<file path="src/rtl/imem_dmem_arbiter_pkg.sv">
// Shared encodings for the I-cache / D-cache memory port arbiter.
// The state, owner and beat-size definitions live here so the arbiter and its sub-module agree on them.
package imem_dmem_arbiter_pkg;

  typedef enum logic [1:0] {
    IDLE = 2'd0,
    BUSY = 2'd1,
    DONE = 2'd2
  } state_t;

  localparam logic OWN_IC = 1'b0;
  localparam logic OWN_DC = 1'b1;

  localparam int BYTES_PER_BEAT = 4;

endpackage

</file>
<file path="src/rtl/imem_dmem_arbiter_rr_arb2.sv">
// Two-way round-robin pick: a lone requester wins, on a tie the side not granted last wins.
// Purely combinational so it can be reused for other two-port shares.
module rr_arb2
  import imem_dmem_arbiter_pkg::*;
(
  input  logic req_ic,
  input  logic req_dc,
  input  logic last_grant,
  output logic gnt_id,
  output logic gnt_valid
);

  assign gnt_valid = req_ic | req_dc;
  assign gnt_id    = (req_ic && req_dc) ? ~last_grant : (req_dc ? OWN_DC : OWN_IC);

endmodule

</file>
<file path="src/rtl/imem_dmem_arbiter.sv">
// Shares one memory port between I-cache refills and D-cache refills/writebacks,
// locking the port for a full BEATS-word line burst per grant.
//
// state | meaning
// IDLE  | pick a winner, latch owner / direction / line base
// BUSY  | issue beats to memory, forward each accepted beat to the owner
// DONE  | one-cycle done pulse to the owner, port released
module imem_dmem_arbiter
  import imem_dmem_arbiter_pkg::*;
#(
  parameter int BEATS  = 4,
  parameter int ADDR_W = 32,
  parameter int DATA_W = 32
) (
  input  logic              clk,
  input  logic              rst,
  input  logic              ic_req_valid,
  input  logic [ADDR_W-1:0] ic_req_addr,
  output logic              ic_beat_valid,
  output logic [DATA_W-1:0] ic_rdata,
  output logic              ic_done,
  input  logic              dc_req_valid,
  input  logic              dc_req_wr,
  input  logic [ADDR_W-1:0] dc_req_addr,
  input  logic [DATA_W-1:0] dc_wdata,
  output logic              dc_beat_valid,
  output logic [DATA_W-1:0] dc_rdata,
  output logic              dc_done,
  output logic              mem_req_valid,
  output logic              mem_req_wr,
  output logic [ADDR_W-1:0] mem_req_addr,
  output logic [DATA_W-1:0] mem_wr_data,
  input  logic              mem_req_ready,
  input  logic [DATA_W-1:0] mem_req_data
);

  localparam int BEAT_W = $clog2(BEATS);
  localparam int OFS_W  = $clog2(BEATS * BYTES_PER_BEAT);
  localparam logic [ADDR_W-1:0] LINE_MASK = {{(ADDR_W-OFS_W){1'b1}}, {OFS_W{1'b0}}};
  localparam logic [BEAT_W-1:0] LAST_BEAT = BEAT_W'(BEATS - 1);

  state_t              state_q, state_d;
  logic [BEAT_W-1:0]   beat_q, beat_d;
  logic                last_grant_q, last_grant_d;
  logic                owner_q, owner_d;
  logic                wr_q, wr_d;
  logic [ADDR_W-1:0]   base_q, base_d;
  logic                gnt_id, gnt_valid;

  rr_arb2 u_rr_arb2 (
    .req_ic     (ic_req_valid),
    .req_dc     (dc_req_valid),
    .last_grant (last_grant_q),
    .gnt_id     (gnt_id),
    .gnt_valid  (gnt_valid)
  );

  always_ff @(posedge clk) begin
    if (!rst) begin
      state_q      <= IDLE;
      beat_q       <= '0;
      last_grant_q <= OWN_DC;
      owner_q      <= OWN_IC;
      wr_q         <= 1'b0;
      base_q       <= '0;
    end else begin
      state_q      <= state_d;
      beat_q       <= beat_d;
      last_grant_q <= last_grant_d;
      owner_q      <= owner_d;
      wr_q         <= wr_d;
      base_q       <= base_d;
    end
  end

  always_comb begin
    state_d       = state_q;
    beat_d        = beat_q;
    last_grant_d  = last_grant_q;
    owner_d       = owner_q;
    wr_d          = wr_q;
    base_d        = base_q;
    ic_beat_valid = 1'b0;
    ic_rdata      = '0;
    ic_done       = 1'b0;
    dc_beat_valid = 1'b0;
    dc_rdata      = '0;
    dc_done       = 1'b0;
    mem_req_valid = 1'b0;
    mem_req_wr    = 1'b0;
    mem_req_addr  = '0;
    mem_wr_data   = '0;

    case (state_q)
      IDLE: begin
        if (gnt_valid) begin
          owner_d = gnt_id;
          wr_d    = (gnt_id == OWN_DC) ? dc_req_wr : 1'b0;
          base_d  = ((gnt_id == OWN_DC) ? dc_req_addr : ic_req_addr) & LINE_MASK;
          state_d = BUSY;
        end
      end
      BUSY: begin
        mem_req_valid = 1'b1;
        mem_req_wr    = wr_q;
        // base is line-aligned, so the beat offset never carries out of the line
        mem_req_addr  = base_q + ADDR_W'({beat_q, 2'b00});
        mem_wr_data   = (owner_q == OWN_DC && wr_q) ? dc_wdata : '0;
        if (mem_req_ready) begin
          if (owner_q == OWN_DC) begin
            dc_beat_valid = 1'b1;
            dc_rdata      = mem_req_data;
          end else begin
            ic_beat_valid = 1'b1;
            ic_rdata      = mem_req_data;
          end
          if (beat_q == LAST_BEAT) begin
            beat_d       = '0;
            last_grant_d = owner_q;
            state_d      = DONE;
          end else begin
            beat_d = beat_q + BEAT_W'(1);
          end
        end
      end
      DONE: begin
        ic_done = (owner_q == OWN_IC);
        dc_done = (owner_q == OWN_DC);
        state_d = IDLE;
      end
      default: state_d = IDLE;
    endcase
  end

endmodule

</file>
<file path="config.mk">
export PLATFORM = ihp-sg13g2
export DESIGN_NAME = imem_dmem_arbiter
export DESIGN_NICKNAME = d
export VERILOG_FILES = /design/src/rtl/imem_dmem_arbiter_pkg.sv /design/src/rtl/imem_dmem_arbiter_rr_arb2.sv /design/src/rtl/imem_dmem_arbiter.sv
export SDC_FILE = /design/constraint.sdc
export NUM_CORES = 1
export LEC_CHECK = 0
export ABC_AREA = 1
export BUFFER_PORTS_ARGS = -buffer_cell sg13g2_buf_4
export CAP_MARGIN = 25
export CORE_ASPECT_RATIO = 0.8
export CORE_MARGIN = 20
export CORE_UTILIZATION = 35
export CTS_CLUSTER_SIZE = 8
export DETAILED_ROUTE_END_ITERATION = 10
export PLACE_DENSITY_LB_ADDON = 0.15
export SLEW_MARGIN = 20
export SYNTH_ARGS = -nofsm -noshare
export SYNTH_HDL_FRONTEND = slang
export SYNTH_SLANG_ARGS = --single-unit
</file>
<file path="constraint.sdc">
create_clock -name clk -period 1.53 [get_ports clk]
set_input_delay 0.2295 -clock clk [delete_from_list [all_inputs] [get_ports clk]]
set_output_delay 0.2295 -clock clk [all_outputs]
set_load 0.02 [all_outputs]
</file>
* Word level (Yosys, flattened, before mapping)
Cells that the tools add are included.
** Cells by class
- Add/subtract/negate cells :: 2
- Equal/unequal tests :: 6
- Mux-type cells :: 28
- Bitwise gates (word level) :: 3
- Reduce and logical (&&, ||, !) cells :: 7
** Operators by type and width (count)
- $mux W32 :: 10
- $add A32 B4 Y32 :: 1
- $mux W1 :: 13
- $mux W2 :: 4
- $ne A2 B2 Y1 const B :: 3
- $reduce_and A3 Y1 :: 2
- $eq A2 B2 Y1 const B :: 2
- $pmux W2 S2 :: 1
- $reduce_and A2 Y1 :: 2
- $add A2 B1 Y2 const B :: 1
- $eq A2 B1 Y1 const B :: 1
- $logic_and A1 B1 Y1 :: 2
- $logic_not A2 Y1 :: 1
- $not A1 Y1 :: 2
- $or A1 B1 Y1 :: 1
** Storage, ports and cells
- Bits in registers :: 35
- Input port bits :: 134
- Logic and storage cells :: 52

* Logic depth before layout (Yosys ltp)
Gate-level depths: netlist (run 1).
- Depth in word-level cells :: 4
- Mapped depth :: 8
- Mapped depth without buffers :: 7

* Cells and area by module
Synthesis (run 1) repeated with hierarchy kept, for this count alone.
** Second synthesis, totals
- Cells, all modules :: 471
- Area, all modules :: 5082.1 um^2
** Modules (own cells, without submodules)
- imem_dmem_arbiter :: times used 1, cells an instance 468, area an instance 5047.7 um^2
- rr_arb2 :: times used 1, cells an instance 3, area an instance 34.5 um^2

* Worst setup path after synthesis (run 1)
No wires, ideal clock.
- Path type :: in2out
- Start :: input mem_req_ready
- End :: output dc_rdata[10]
- Arrival time :: 0.834 ns
- Path slack :: 0.467 ns
- Stages on the path :: 7
- Cell sequence :: inv_1 nor2_2 inv_1 nor2_2 inv_2 buf_4 nor2_1
** Between the ends
- Word-level cells in the longest chain between the ends :: 2
** Ends and longest elaborated chain
- start, declared :: line imem_dmem_arbiter.sv:33 : input logic mem_req_ready,
- $mux W32 :: line imem_dmem_arbiter.sv:109 : if (mem_req_ready) begin
- $mux W32 :: line imem_dmem_arbiter.sv:94 : case (state_q)
- end, declared :: line imem_dmem_arbiter.sv:27 : output logic [DATA_W-1:0] dc_rdata,
No other way between the ends.

* Worst setup path in the final report (run 1)
- Start :: register state_q[0]
- End :: output ic_rdata[19]
** Between the ends
- Word-level cells in the longest chain between the ends :: 2
** Ends and longest elaborated chain
- start, declared :: line imem_dmem_arbiter.sv:42 : state_t state_q, state_d;
- start signal, assigned :: line imem_dmem_arbiter.sv:67 : state_q <= state_d;
- $eq A2 B1 Y1 :: line imem_dmem_arbiter.sv:94
- $mux W32 :: line imem_dmem_arbiter.sv:94
- end, declared :: line imem_dmem_arbiter.sv:20 : output logic [DATA_W-1:0] ic_rdata,
No other way between the ends.

==> out/metrics.cfg, run 1 <==
[grt]
total_gr_overflow = 0
antenna_found_initial = 0
globalRouteTotalUtil = 0.09721
grt_start_max_net_pins = 9
grt_first_pass_wirelength_um = 28270
number_of_global_route_vias_before_repair = 3818

[clocking]
cts_tree = built
worst_path_clk_slew_ps = 40
clock_tree.htree_level_count = 3
worstSkewPairLatency_ps = 230
hold_buffer_count_at_cts = 0
clk_root_buffer_cell = sg13g2_buf_4
total_cts_buffers = 9
clk_path_buf_depth = 2
clkSinkCount = 35

[placed_design]
place.gp.congestion = 0.6311
post-place-ws_ps = 239.7
place_inst = 787
port_buffers = 257
detailedPlacementHpwl_um = 16920
area_after_dpl_um2 = 9215

[final_layout]
n_antenna_cell = 0
final_area_um2 = 9415
layout-drive-gt1-share = 0.3608
layout.cells.non_filler = 801
area_growth_pct = 81.43
finalNetCount = 932

[worst_setup_path]
delay_of_the_slowest_cell_on_the_worst_path_ps = 210
r2r_slack_ps = 420
cell_breakdown_of_the_critical_path = nand2_2, nor2_2, inv_1, nor2_2, inv_2, buf_1, nor2_1, buf_4
standard_cell_with_the_maximum_stage_delay_on_the_critical_path = sg13g2_dfrbpq_1
path_delay_family = buffers and inverters
critical_path_arrival_ps = 1180
critical_path_required_ps = 1300
cell_mode_on_critical_path = sg13g2_nor2_2
critPathKind = reg2out
endpoint_kind = output port
crit_path_start = state_q[0]
worst-path-buf-inv = 4
critical_path.startpoint_type = flip-flop
worst-path-stages = 8
reg2regPathDepth = 8
reg2reg_from = state_q[0]
timing.critical_path.fanout_max = 7

[detailed_routing]
route.detailed.wl_per_inst_um = 23.77
post-route-drc-count = 0
route.final.wire_length_um = 19040
detailroute.via_count = 3735
dr.pass1.iters = 4
via_per_inst = 4.663
detail_route.iter0.violations = 191
antenna_violating_nets_post_route = 0

[floorplan]
fp.coreArea_um2 = 14380
die-height_um = 148.9
placementRows = 28
ioPinCount = 268
tapCellCount = 0
total_die_area_um2 = 26230
start_util = 0.3609
die_w_um = 176.1

[power]
total_power_w = 0.002480
ir_worst_vdd_mv = 8.553
power.leakage_nw = 390.9
power.density_cell_area_nw_per_um2 = 263.5

[synth]
synth-seq-area-share = 0.3304
synth_top_cells_by_count = 101 x sg13g2_nor2_1, 75 x sg13g2_inv_1, 67 x sg13g2_nand2_1, 56 x sg13g2_nor2b_1
syn_area_per_cell_um2 = 10.81
synth_cell_types = 19
synth.ff_latch_count = 35
post-synth-top-area-fraction = 0.3304
yosys-top-cells-area = sg13g2_dfrbpq_1 33%, sg13g2_nor2_1 14%, sg13g2_nor2b_1 9.8%
synth_area_leader_cell = sg13g2_dfrbpq_1
synth.most_common_cell = sg13g2_nor2_1
yosys_warnings = 1
netlist_area_um2 = 5189
synthFlopType = sg13g2_dfrbpq_1
synthCells = 480

[timing]
finalHoldViolCount = 0
fanout_violations = 0
setup_ws_ps = 124.3
timing.clock.skew_ps = 5.827
final.setup.tns_ps = 0
top_achievable_clock_speed_ghz = 0.7114
post-route-period-util = 0.9188
final_max_slew_viol_count = 0
worst-slew-pin-transition_ps = 196.3
setup_viol_count_final = 0
period_minus_slack_ps = 1406
grt_setup_unrepaired = yes
relSlewSlack = 0.9217

[min_path]
hold_start = rst
timing.hold.worst_path_depth = 2
min_path_type = in2reg

[status]
run_status = complete, no violations

[flow_run]
maxcap_violations = 0

[worst register-to-register path: stages, from the launching register on]
cell	delay [ps]
sg13g2_dfrbpq_1	200
sg13g2_inv_1	50
sg13g2_nand2_2	70
sg13g2_nor2_2	160
sg13g2_buf_4	170
sg13g2_buf_1	170
sg13g2_nand2_1	80
sg13g2_nor2b_1	70
sg13g2_nor2_1	40
[registers in the layout, summed over array words and instances, names as in the netlist]
name and flops:
wr_q 1, owner_q 1, beat_q 2, state_q 2, last_grant_q 1, base_q 28
[path summary, 6_finish.rpt]
| path | to |
|---|---|
| worst min register to register | beat_q[1] |
| worst max register to register | base_q[19] |
| worst max-delay path | ic_rdata[19] |
| worst min-delay path | last_grant_q |
[power by group]
group	internal [W]	total (W)	switching, W
Clock	0.000225	0.000447	0.000222
Combinational	0.000362	0.000676	0.000314
Sequential	0.00133	0.00136	0.0000271
Total	0.00192	0.00248	0.000564
[through the flow]
step	hold WS (ps)	util
2_1_floorplan	278.7	-
3_3_place_gp	296.5	0.6410
3_5_place_dp	301.7	0.6410
4_1_cts	176.2	0.6519
5_1_grt	169.4	0.6548
6_report	181.6	0.6548
[final cells by class]
| type | instances | area [um2] |
|---|---|---|
| inverters | 78 | 433.6 |
| fillers | 788 | 4962 |
| flip-flops and latches | 35 | 1715 |
| multi-input cells | 328 | 2694 |
| clock inverters | 5 | 27.22 |
| repair buffers | 309 | 4146 |
| tie cells | 37 | 268.5 |
| clock buffers | 9 | 130.6 |
[layout by cell type (no fill, tap or decap), types with 2 or more instances in the layout]
cell type / n
sg13g2_buf_4: 269
sg13g2_nor2_1: 101
sg13g2_inv_1: 80
sg13g2_nand2_1: 65
sg13g2_nor2b_1: 56
sg13g2_buf_1: 40
sg13g2_dfrbpq_1: 35
sg13g2_tiehi: 35
sg13g2_nor3_1: 34
sg13g2_nand3_1: 30
sg13g2_o21ai_1: 29
sg13g2_buf_2: 9
sg13g2_nor2_2: 4
sg13g2_a21oi_1: 4
sg13g2_nand2_2: 3
sg13g2_inv_2: 2
sg13g2_tielo: 2
[routing by layer]
layer / vias up / global-route usage / routed length, um
Metal2: 1607 / 0.2374 / 9873
Metal1: 2077 / - / -
Metal5: - / 0 / 0
Metal4: 0 / 0 / 120
Metal3: 51 / 0.1609 / 9045
[logic make-up (layout without fill, tap and decap cells)]
family | count (synthesis) | after routing | synth area share
simple gates | 295 | 295 | 0.4587
buf+inv | 115 | 401 | 0.1503
flops | 35 | 35 | 0.3304
compound gates | 33 | 33 | 0.05769
other cells | 2 | 37 | 0.002797
[what timing repair did]
action                                 4_1_cts  5_1_grt
resized for setup                            0       13
setup buffers                                0        0
endpoints found under the hold margin        0        0
setup endpoints to repair                    0       68
Note: power is estimated with default switching activity, not from simulation.
==> inputs of run 2 (changes only) <==
- REMOVE_ABC_BUFFERS: unset -> 1
==> out/metrics.cfg, run 2 (synthesis results as in run 1) <==
[status]
run_status = complete, no violations  ; unchanged

[final_layout]
layout.filler_cells = 774  ; was 788
area_growth_pct = 82.87  ; was 81.43%
mostFrequentLayoutCell = sg13g2_buf_4  ; unchanged
largest_reg_flops = 28  ; unchanged
largest_registers = base_q: 28 flops, beat_q: 2 flops, state_q: 2 flops  ; unchanged
final_area_um2 = 9489  ; was 9415 um2
n_antenna_cell = 0  ; unchanged
layout.cells.non_filler = 808  ; was 801
regMostFlops = base_q  ; unchanged
layout_common_cells = 268 x sg13g2_buf_4, 100 x sg13g2_nor2_1, 79 x sg13g2_inv_1  ; was 269 x sg13g2_buf_4, 101 x sg13g2_nor2_1, 80 x sg13g2_inv_1
finalNetCount = 939  ; was 932
layout-drive-gt1-share = 0.3564  ; was 0.3608

[placed_design]
detailedPlacementHpwl_um = 16730  ; was 16,920 um
place_inst = 788  ; was 787
port_buffers = 257  ; unchanged
area_after_dpl_um2 = 9232  ; was 9215 um2
place.gp.congestion = 0.6052  ; was 0.6311

[detailed_routing]
post-route-drc-count = 0  ; unchanged
via_per_inst = 4.698  ; was 4.663
route.detailed.wl_per_inst_um = 23.46  ; was 23.77 um
metal3RoutedLength_um = 7582  ; was 9045 um
antenna_violating_nets_post_route = 0  ; unchanged
dr.pass1.iters = 4  ; unchanged
detailroute.via_count = 3796  ; was 3,735
route.final.wire_length_um = 18950  ; was 19,040 um
route.metal4.wl_um = 279  ; was 120 um
metal2_length_um = 11080  ; was 9873 um
detail_route.iter0.violations = 198  ; was 191

[floorplan]
fp.coreArea_um2 = 14380  ; unchanged
placementRows = 28  ; unchanged
start_util = 0.3609  ; unchanged
ioPinCount = 268  ; unchanged
total_die_area_um2 = 26230  ; unchanged
die_w_um = 176.1  ; unchanged
tapCellCount = 0  ; unchanged
die-height_um = 148.9  ; unchanged

[worst_setup_path]
critPathKind = reg2out  ; unchanged
critical_path_required_ps = 1300  ; about the same
critical_path_arrival_ps = 1220  ; was 1180 ps
critical_path.startpoint_type = flip-flop  ; unchanged
endpoint_kind = output port  ; unchanged
timing.critical_path.fanout_max = 8  ; was 7

[grt]
grt_first_pass_wirelength_um = 28270  ; about the same
total_gr_overflow = 0  ; unchanged
antenna_found_initial = 0  ; unchanged
grt_start_max_net_pins = 9  ; unchanged
number_of_global_route_vias_before_repair = 3981  ; was 3,818
globalRouteTotalUtil = 0.09702  ; was 0.09721

[timing]
worst-slew-pin-transition_ps = 251.3  ; was 196.3 ps
post-route-period-util = 0.9442  ; was 0.9188
final.setup.tns_ps = 0  ; unchanged
setup_viol_count_final = 0  ; unchanged
top_achievable_clock_speed_ghz = 0.6922  ; was 0.7114 GHz
final_max_slew_viol_count = 0  ; unchanged
fanout_violations = 0  ; unchanged
timing.clock.skew_ps = 3.018  ; was 5.827 ps
holdWs_ps = 183.5  ; was 181.6 ps
period_minus_slack_ps = 1445  ; was 1406 ps
relSlewSlack = 0.8998  ; was 0.9217
finalHoldViolCount = 0  ; unchanged

[clocking]
clk_root_buffer_cell = sg13g2_buf_4  ; unchanged
total_cts_buffers = 9  ; unchanged
clkSinkCount = 35  ; unchanged
clock_tree.htree_level_count = 3  ; unchanged
worst_path_clk_slew_ps = 40  ; about the same
cts_tree = built  ; unchanged
worstSkewPairLatency_ps = 220  ; was 230 ps
clk_path_buf_depth = 2  ; unchanged

[power]
total_power_w = 0.002484  ; was 0.002480 W
power.density_cell_area_nw_per_um2 = 261.8  ; was 263.5 nW/um2
power.leakage_nw = 389.3  ; was 390.9 nW
ir_worst_vdd_mv = 6.533  ; was 8.553 mV

[flow_run]
maxcap_violations = 0  ; unchanged

[min_path]
min_path_type = in2reg  ; unchanged

==> run 2: repair_timing <==
action / in CTS / in global routing
setup buffers: 0 / 6
resized for setup: 2 / 13
setup endpoints to repair: 9 / 66
pin swaps: 0 / 2
hold buffers: 0 / 0
==> run 2: metrics by stage <==
step	worst slack, ps	util
3_3_place_gp	220.4	0.6421
3_5_place_dp	198.9	0.6421
4_1_cts	30.71	0.6535
6_report	85.40	0.6600
5_1_grt	-18.05	0.6600
2_1_floorplan	-480.9	-
==> run 2: layout make-up <==
cell class | instances | area (um2) | share of cell area
clock buffers | 9 | 130.6 | 0.01377
clock inverters | 5 | 27.22 | 0.002868
inverters | 78 | 435.5 | 0.04589
multi-input cells | 328 | 2698 | 0.2843
flip-flops and latches | 35 | 1715 | 0.1807
tie cells | 37 | 268.5 | 0.02830
repair buffers | 316 | 4215 | 0.4442
==> run 2: per-layer routing <==
metal / share of wire / track usage / vias up
Metal1: - / - / 2083
Metal2: 0.58 / 0.2610 / 1650
Metal3: 0.40 / 0.1426 / 61
Metal4: 0.015 / 0 / 2
Metal5: 0.00074 / 0 / -
==> run 2: report_power, final <==
group / total (W) / switching [W] / internal, W
logic: 0.000681 / 0.000317 / 0.000365
clock network: 0.000446 / 0.000221 / 0.000225
registers: 0.00136 / 0.0000267 / 0.00133
total: 0.00248 / 0.000564 / 0.00192
==> run 2: path summary, 6_finish.rpt <==
path            endpoint  depth (start not counted)          from  slack (ps)
min           base_q[19]                          3           rst         180
min reg2reg    beat_q[1]                          2     beat_q[1]         310
max reg2reg   base_q[11]                          7  last_grant_q         350
max          dc_rdata[6]                         10    state_q[1]          90
==> run 2: critical path, cell delays in order, from the launching register on <==
cell and delay (ps):
sg13g2_dfrbpq_1 180, sg13g2_inv_2 50, sg13g2_nand2_2 90, sg13g2_nor2_2 90, sg13g2_inv_2 60, sg13g2_nor2_2 90, sg13g2_inv_4 50, sg13g2_buf_4 100
sg13g2_buf_8 80, sg13g2_nor2_1 80, sg13g2_buf_4 120
==> inputs of run 3 (changes only) <==
- CORE_UTILIZATION: 35 -> 40
==> out/metrics.cfg, run 3 (synthesis results as in run 1) <==
[final_layout]
largest_reg_flops = 28  ; unchanged
n_antenna_cell = 0  ; unchanged
layout_common_cells = 267 x sg13g2_buf_4, 101 x sg13g2_nor2_1, 80 x sg13g2_inv_1  ; was 268 x sg13g2_buf_4, 100 x sg13g2_nor2_1, 79 x sg13g2_inv_1
area_growth_pct = 81.61  ; was 82.87%
regMostFlops = base_q  ; unchanged
finalNetCount = 934  ; was 939
mostFrequentLayoutCell = sg13g2_buf_4  ; unchanged
layout-drive-gt1-share = 0.3611  ; was 0.3564
largest_registers = base_q: 28 flops, beat_q: 2 flops, state_q: 2 flops  ; unchanged
layout.filler_cells = 623  ; was 774
final_core_utilization = 0.7567  ; was 0.6600

[detailed_routing]
route.metal4.wl_um = 248  ; was 279 um
detailroute.via_count = 3768  ; was 3,796
route.final.wire_length_um = 18970  ; was 18,950 um
via_per_inst = 4.692  ; was 4.698
antenna_violating_nets_post_route = 0  ; unchanged
dr.pass1.iters = 4  ; unchanged
detail_route.iter0.violations = 176  ; was 198
route.detailed.wl_per_inst_um = 23.62  ; was 23.46 um
post-route-drc-count = 0  ; unchanged
metal2_length_um = 11030  ; was 11,080 um
metal3RoutedLength_um = 7686  ; was 7582 um

[floorplan]
start_util = 0.4167  ; was 0.3609
placementRows = 26  ; was 28
die_w_um = 167.3  ; was 176.1 um
fp.coreArea_um2 = 12450  ; was 14,380 um2
total_die_area_um2 = 23740  ; was 26,230 um2
die-height_um = 141.9  ; was 148.9 um
tapCellCount = 0  ; unchanged
ioPinCount = 268  ; unchanged

[timing]
final_max_slew_viol_count = 0  ; unchanged
worst-slew-pin-transition_ps = 221.3  ; was 251.3 ps
period_minus_slack_ps = 1416  ; was 1445 ps
relSlewSlack = 0.9117  ; was 0.8998
timing.clock.skew_ps = 3.961  ; was 3.018 ps
holdWs_ps = 190.5  ; was 183.5 ps
post-route-period-util = 0.9253  ; was 0.9442
fanout_violations = 0  ; unchanged
setup_viol_count_final = 0  ; unchanged
finalHoldViolCount = 0  ; unchanged
top_achievable_clock_speed_ghz = 0.7064  ; was 0.6922 GHz

[clocking]
worst_path_clk_slew_ps = 40  ; about the same
clkSinkCount = 35  ; unchanged
cts_tree = built  ; unchanged
post-cts-setup-buffer-count = 0  ; unchanged
clk_path_buf_depth = 2  ; unchanged
clk_root_buffer_cell = sg13g2_buf_4  ; unchanged
worstSkewPairLatency_ps = 220  ; about the same
total_cts_buffers = 9  ; unchanged
clock_tree.htree_level_count = 3  ; unchanged
hold_buffer_count_at_cts = 0  ; unchanged

[grt]
total_gr_overflow = 0  ; unchanged
grt_first_pass_wirelength_um = 28110  ; was 28,270 um
antenna_found_initial = 0  ; unchanged
grt_start_max_net_pins = 9  ; unchanged
globalRouteTotalUtil = 0.1056  ; was 0.09702
number_of_global_route_vias_before_repair = 3956  ; was 3,981

[placed_design]
place.gp.congestion = 0.6080  ; was 0.6052
port_buffers = 257  ; unchanged
detailedPlacementHpwl_um = 16990  ; was 16,730 um

[worst_setup_path]
critical_path_arrival_ps = 1190  ; was 1220 ps
endpoint_kind = output port  ; unchanged
cell_breakdown_of_the_critical_path = inv_2, nand2_2, nor2_2, inv_1, nor2_2, inv_2, buf_2, nor2_1, buf_4  ; was inv_2, nand2_2, nor2_2, inv_2, nor2_2, inv_4, buf_4, buf_8, nor2_1, buf_4
worst-path-buf-inv = 5  ; was 6
delay_of_the_slowest_cell_on_the_worst_path_ps = 180  ; about the same
standard_cell_with_the_maximum_stage_delay_on_the_critical_path = sg13g2_dfrbpq_1  ; unchanged
critical_path_required_ps = 1300  ; about the same
critPathKind = reg2out  ; unchanged
critical_path.startpoint_type = flip-flop  ; unchanged
timing.critical_path.fanout_max = 8  ; unchanged
path_delay_family = buffers and inverters  ; unchanged

[power]
ir_worst_vdd_mv = 9.353  ; was 6.533 mV
power.density_cell_area_nw_per_um2 = 262.8  ; was 261.8 nW/um2
power.leakage_nw = 271.9  ; was 389.3 nW

[status]
run_status = complete, no violations  ; unchanged

[min_path]
min_path_type = in2reg  ; unchanged

[flow_run]
maxcap_violations = 0  ; unchanged

## run 3: layout make-up
cell class | instances | area [um2] | area share
inverters | 78 | 430.0 | 0.04563
clock inverters | 5 | 27.22 | 0.002888
multi-input cells | 328 | 2683 | 0.2848
tie cells | 37 | 268.5 | 0.02849
repair buffers | 311 | 4169 | 0.4424
clock buffers | 9 | 130.6 | 0.01386
flip-flops and latches | 35 | 1715 | 0.1819
## run 3: metrics by stage
stage	instance area, um2	cells	power, W	setup slack [ps]	setup TNS, ps
2_1_floorplan	5093	478	0.001650	-480.9	-41540
3_3_place_gp	9239	789	0.002028	254.4	0
3_5_place_dp	9239	789	0.002048	209.2	0
4_1_cts	9404	803	0.002489	53.55	0
5_1_grt	9424	803	0.002597	-7.021	-7.021
6_report	9424	803	0.002477	114.4	0
## run 3: final timing paths
kind / from / endpoint / slack [ps] / depth (start not counted)
max reg2reg: state_q[0] / base_q[19] / 410 / 8
max: state_q[1] / dc_rdata[20] / 110 / 9
min: rst / base_q[12] / 190 / 3
min reg2reg: last_grant_q / last_grant_q / 320 / 2
## run 3: metal layers
layer   vias up  global-route usage  share of wire
Metal1     2068                   -              -
Metal2     1636              0.2823           0.58
Metal3       64              0.1570           0.41
Metal4        0                   0          0.013
Metal5        -                   0              0
## run 3: tightest hold or removal path, stage by stage
cell	delay, ps
sg13g2_buf_4	70
sg13g2_o21ai_1	40
sg13g2_nor2_1	30
## run 3: report_power, final
group / total, W / internal (W) / switching (W)
logic: 0.000682 / 0.000365 / 0.000317
registers: 0.00136 / 0.00133 / 0.0000271
clock network: 0.000438 / 0.000225 / 0.000213
total: 0.00248 / 0.00192 / 0.000557
## run 3: what timing repair did
item | 4_1_cts | 5_1_grt
gates resized for setup | 3 | 9
pin swaps | 0 | 1
endpoints found under the hold margin | 0 | 0
setup endpoints to repair | 9 | 44
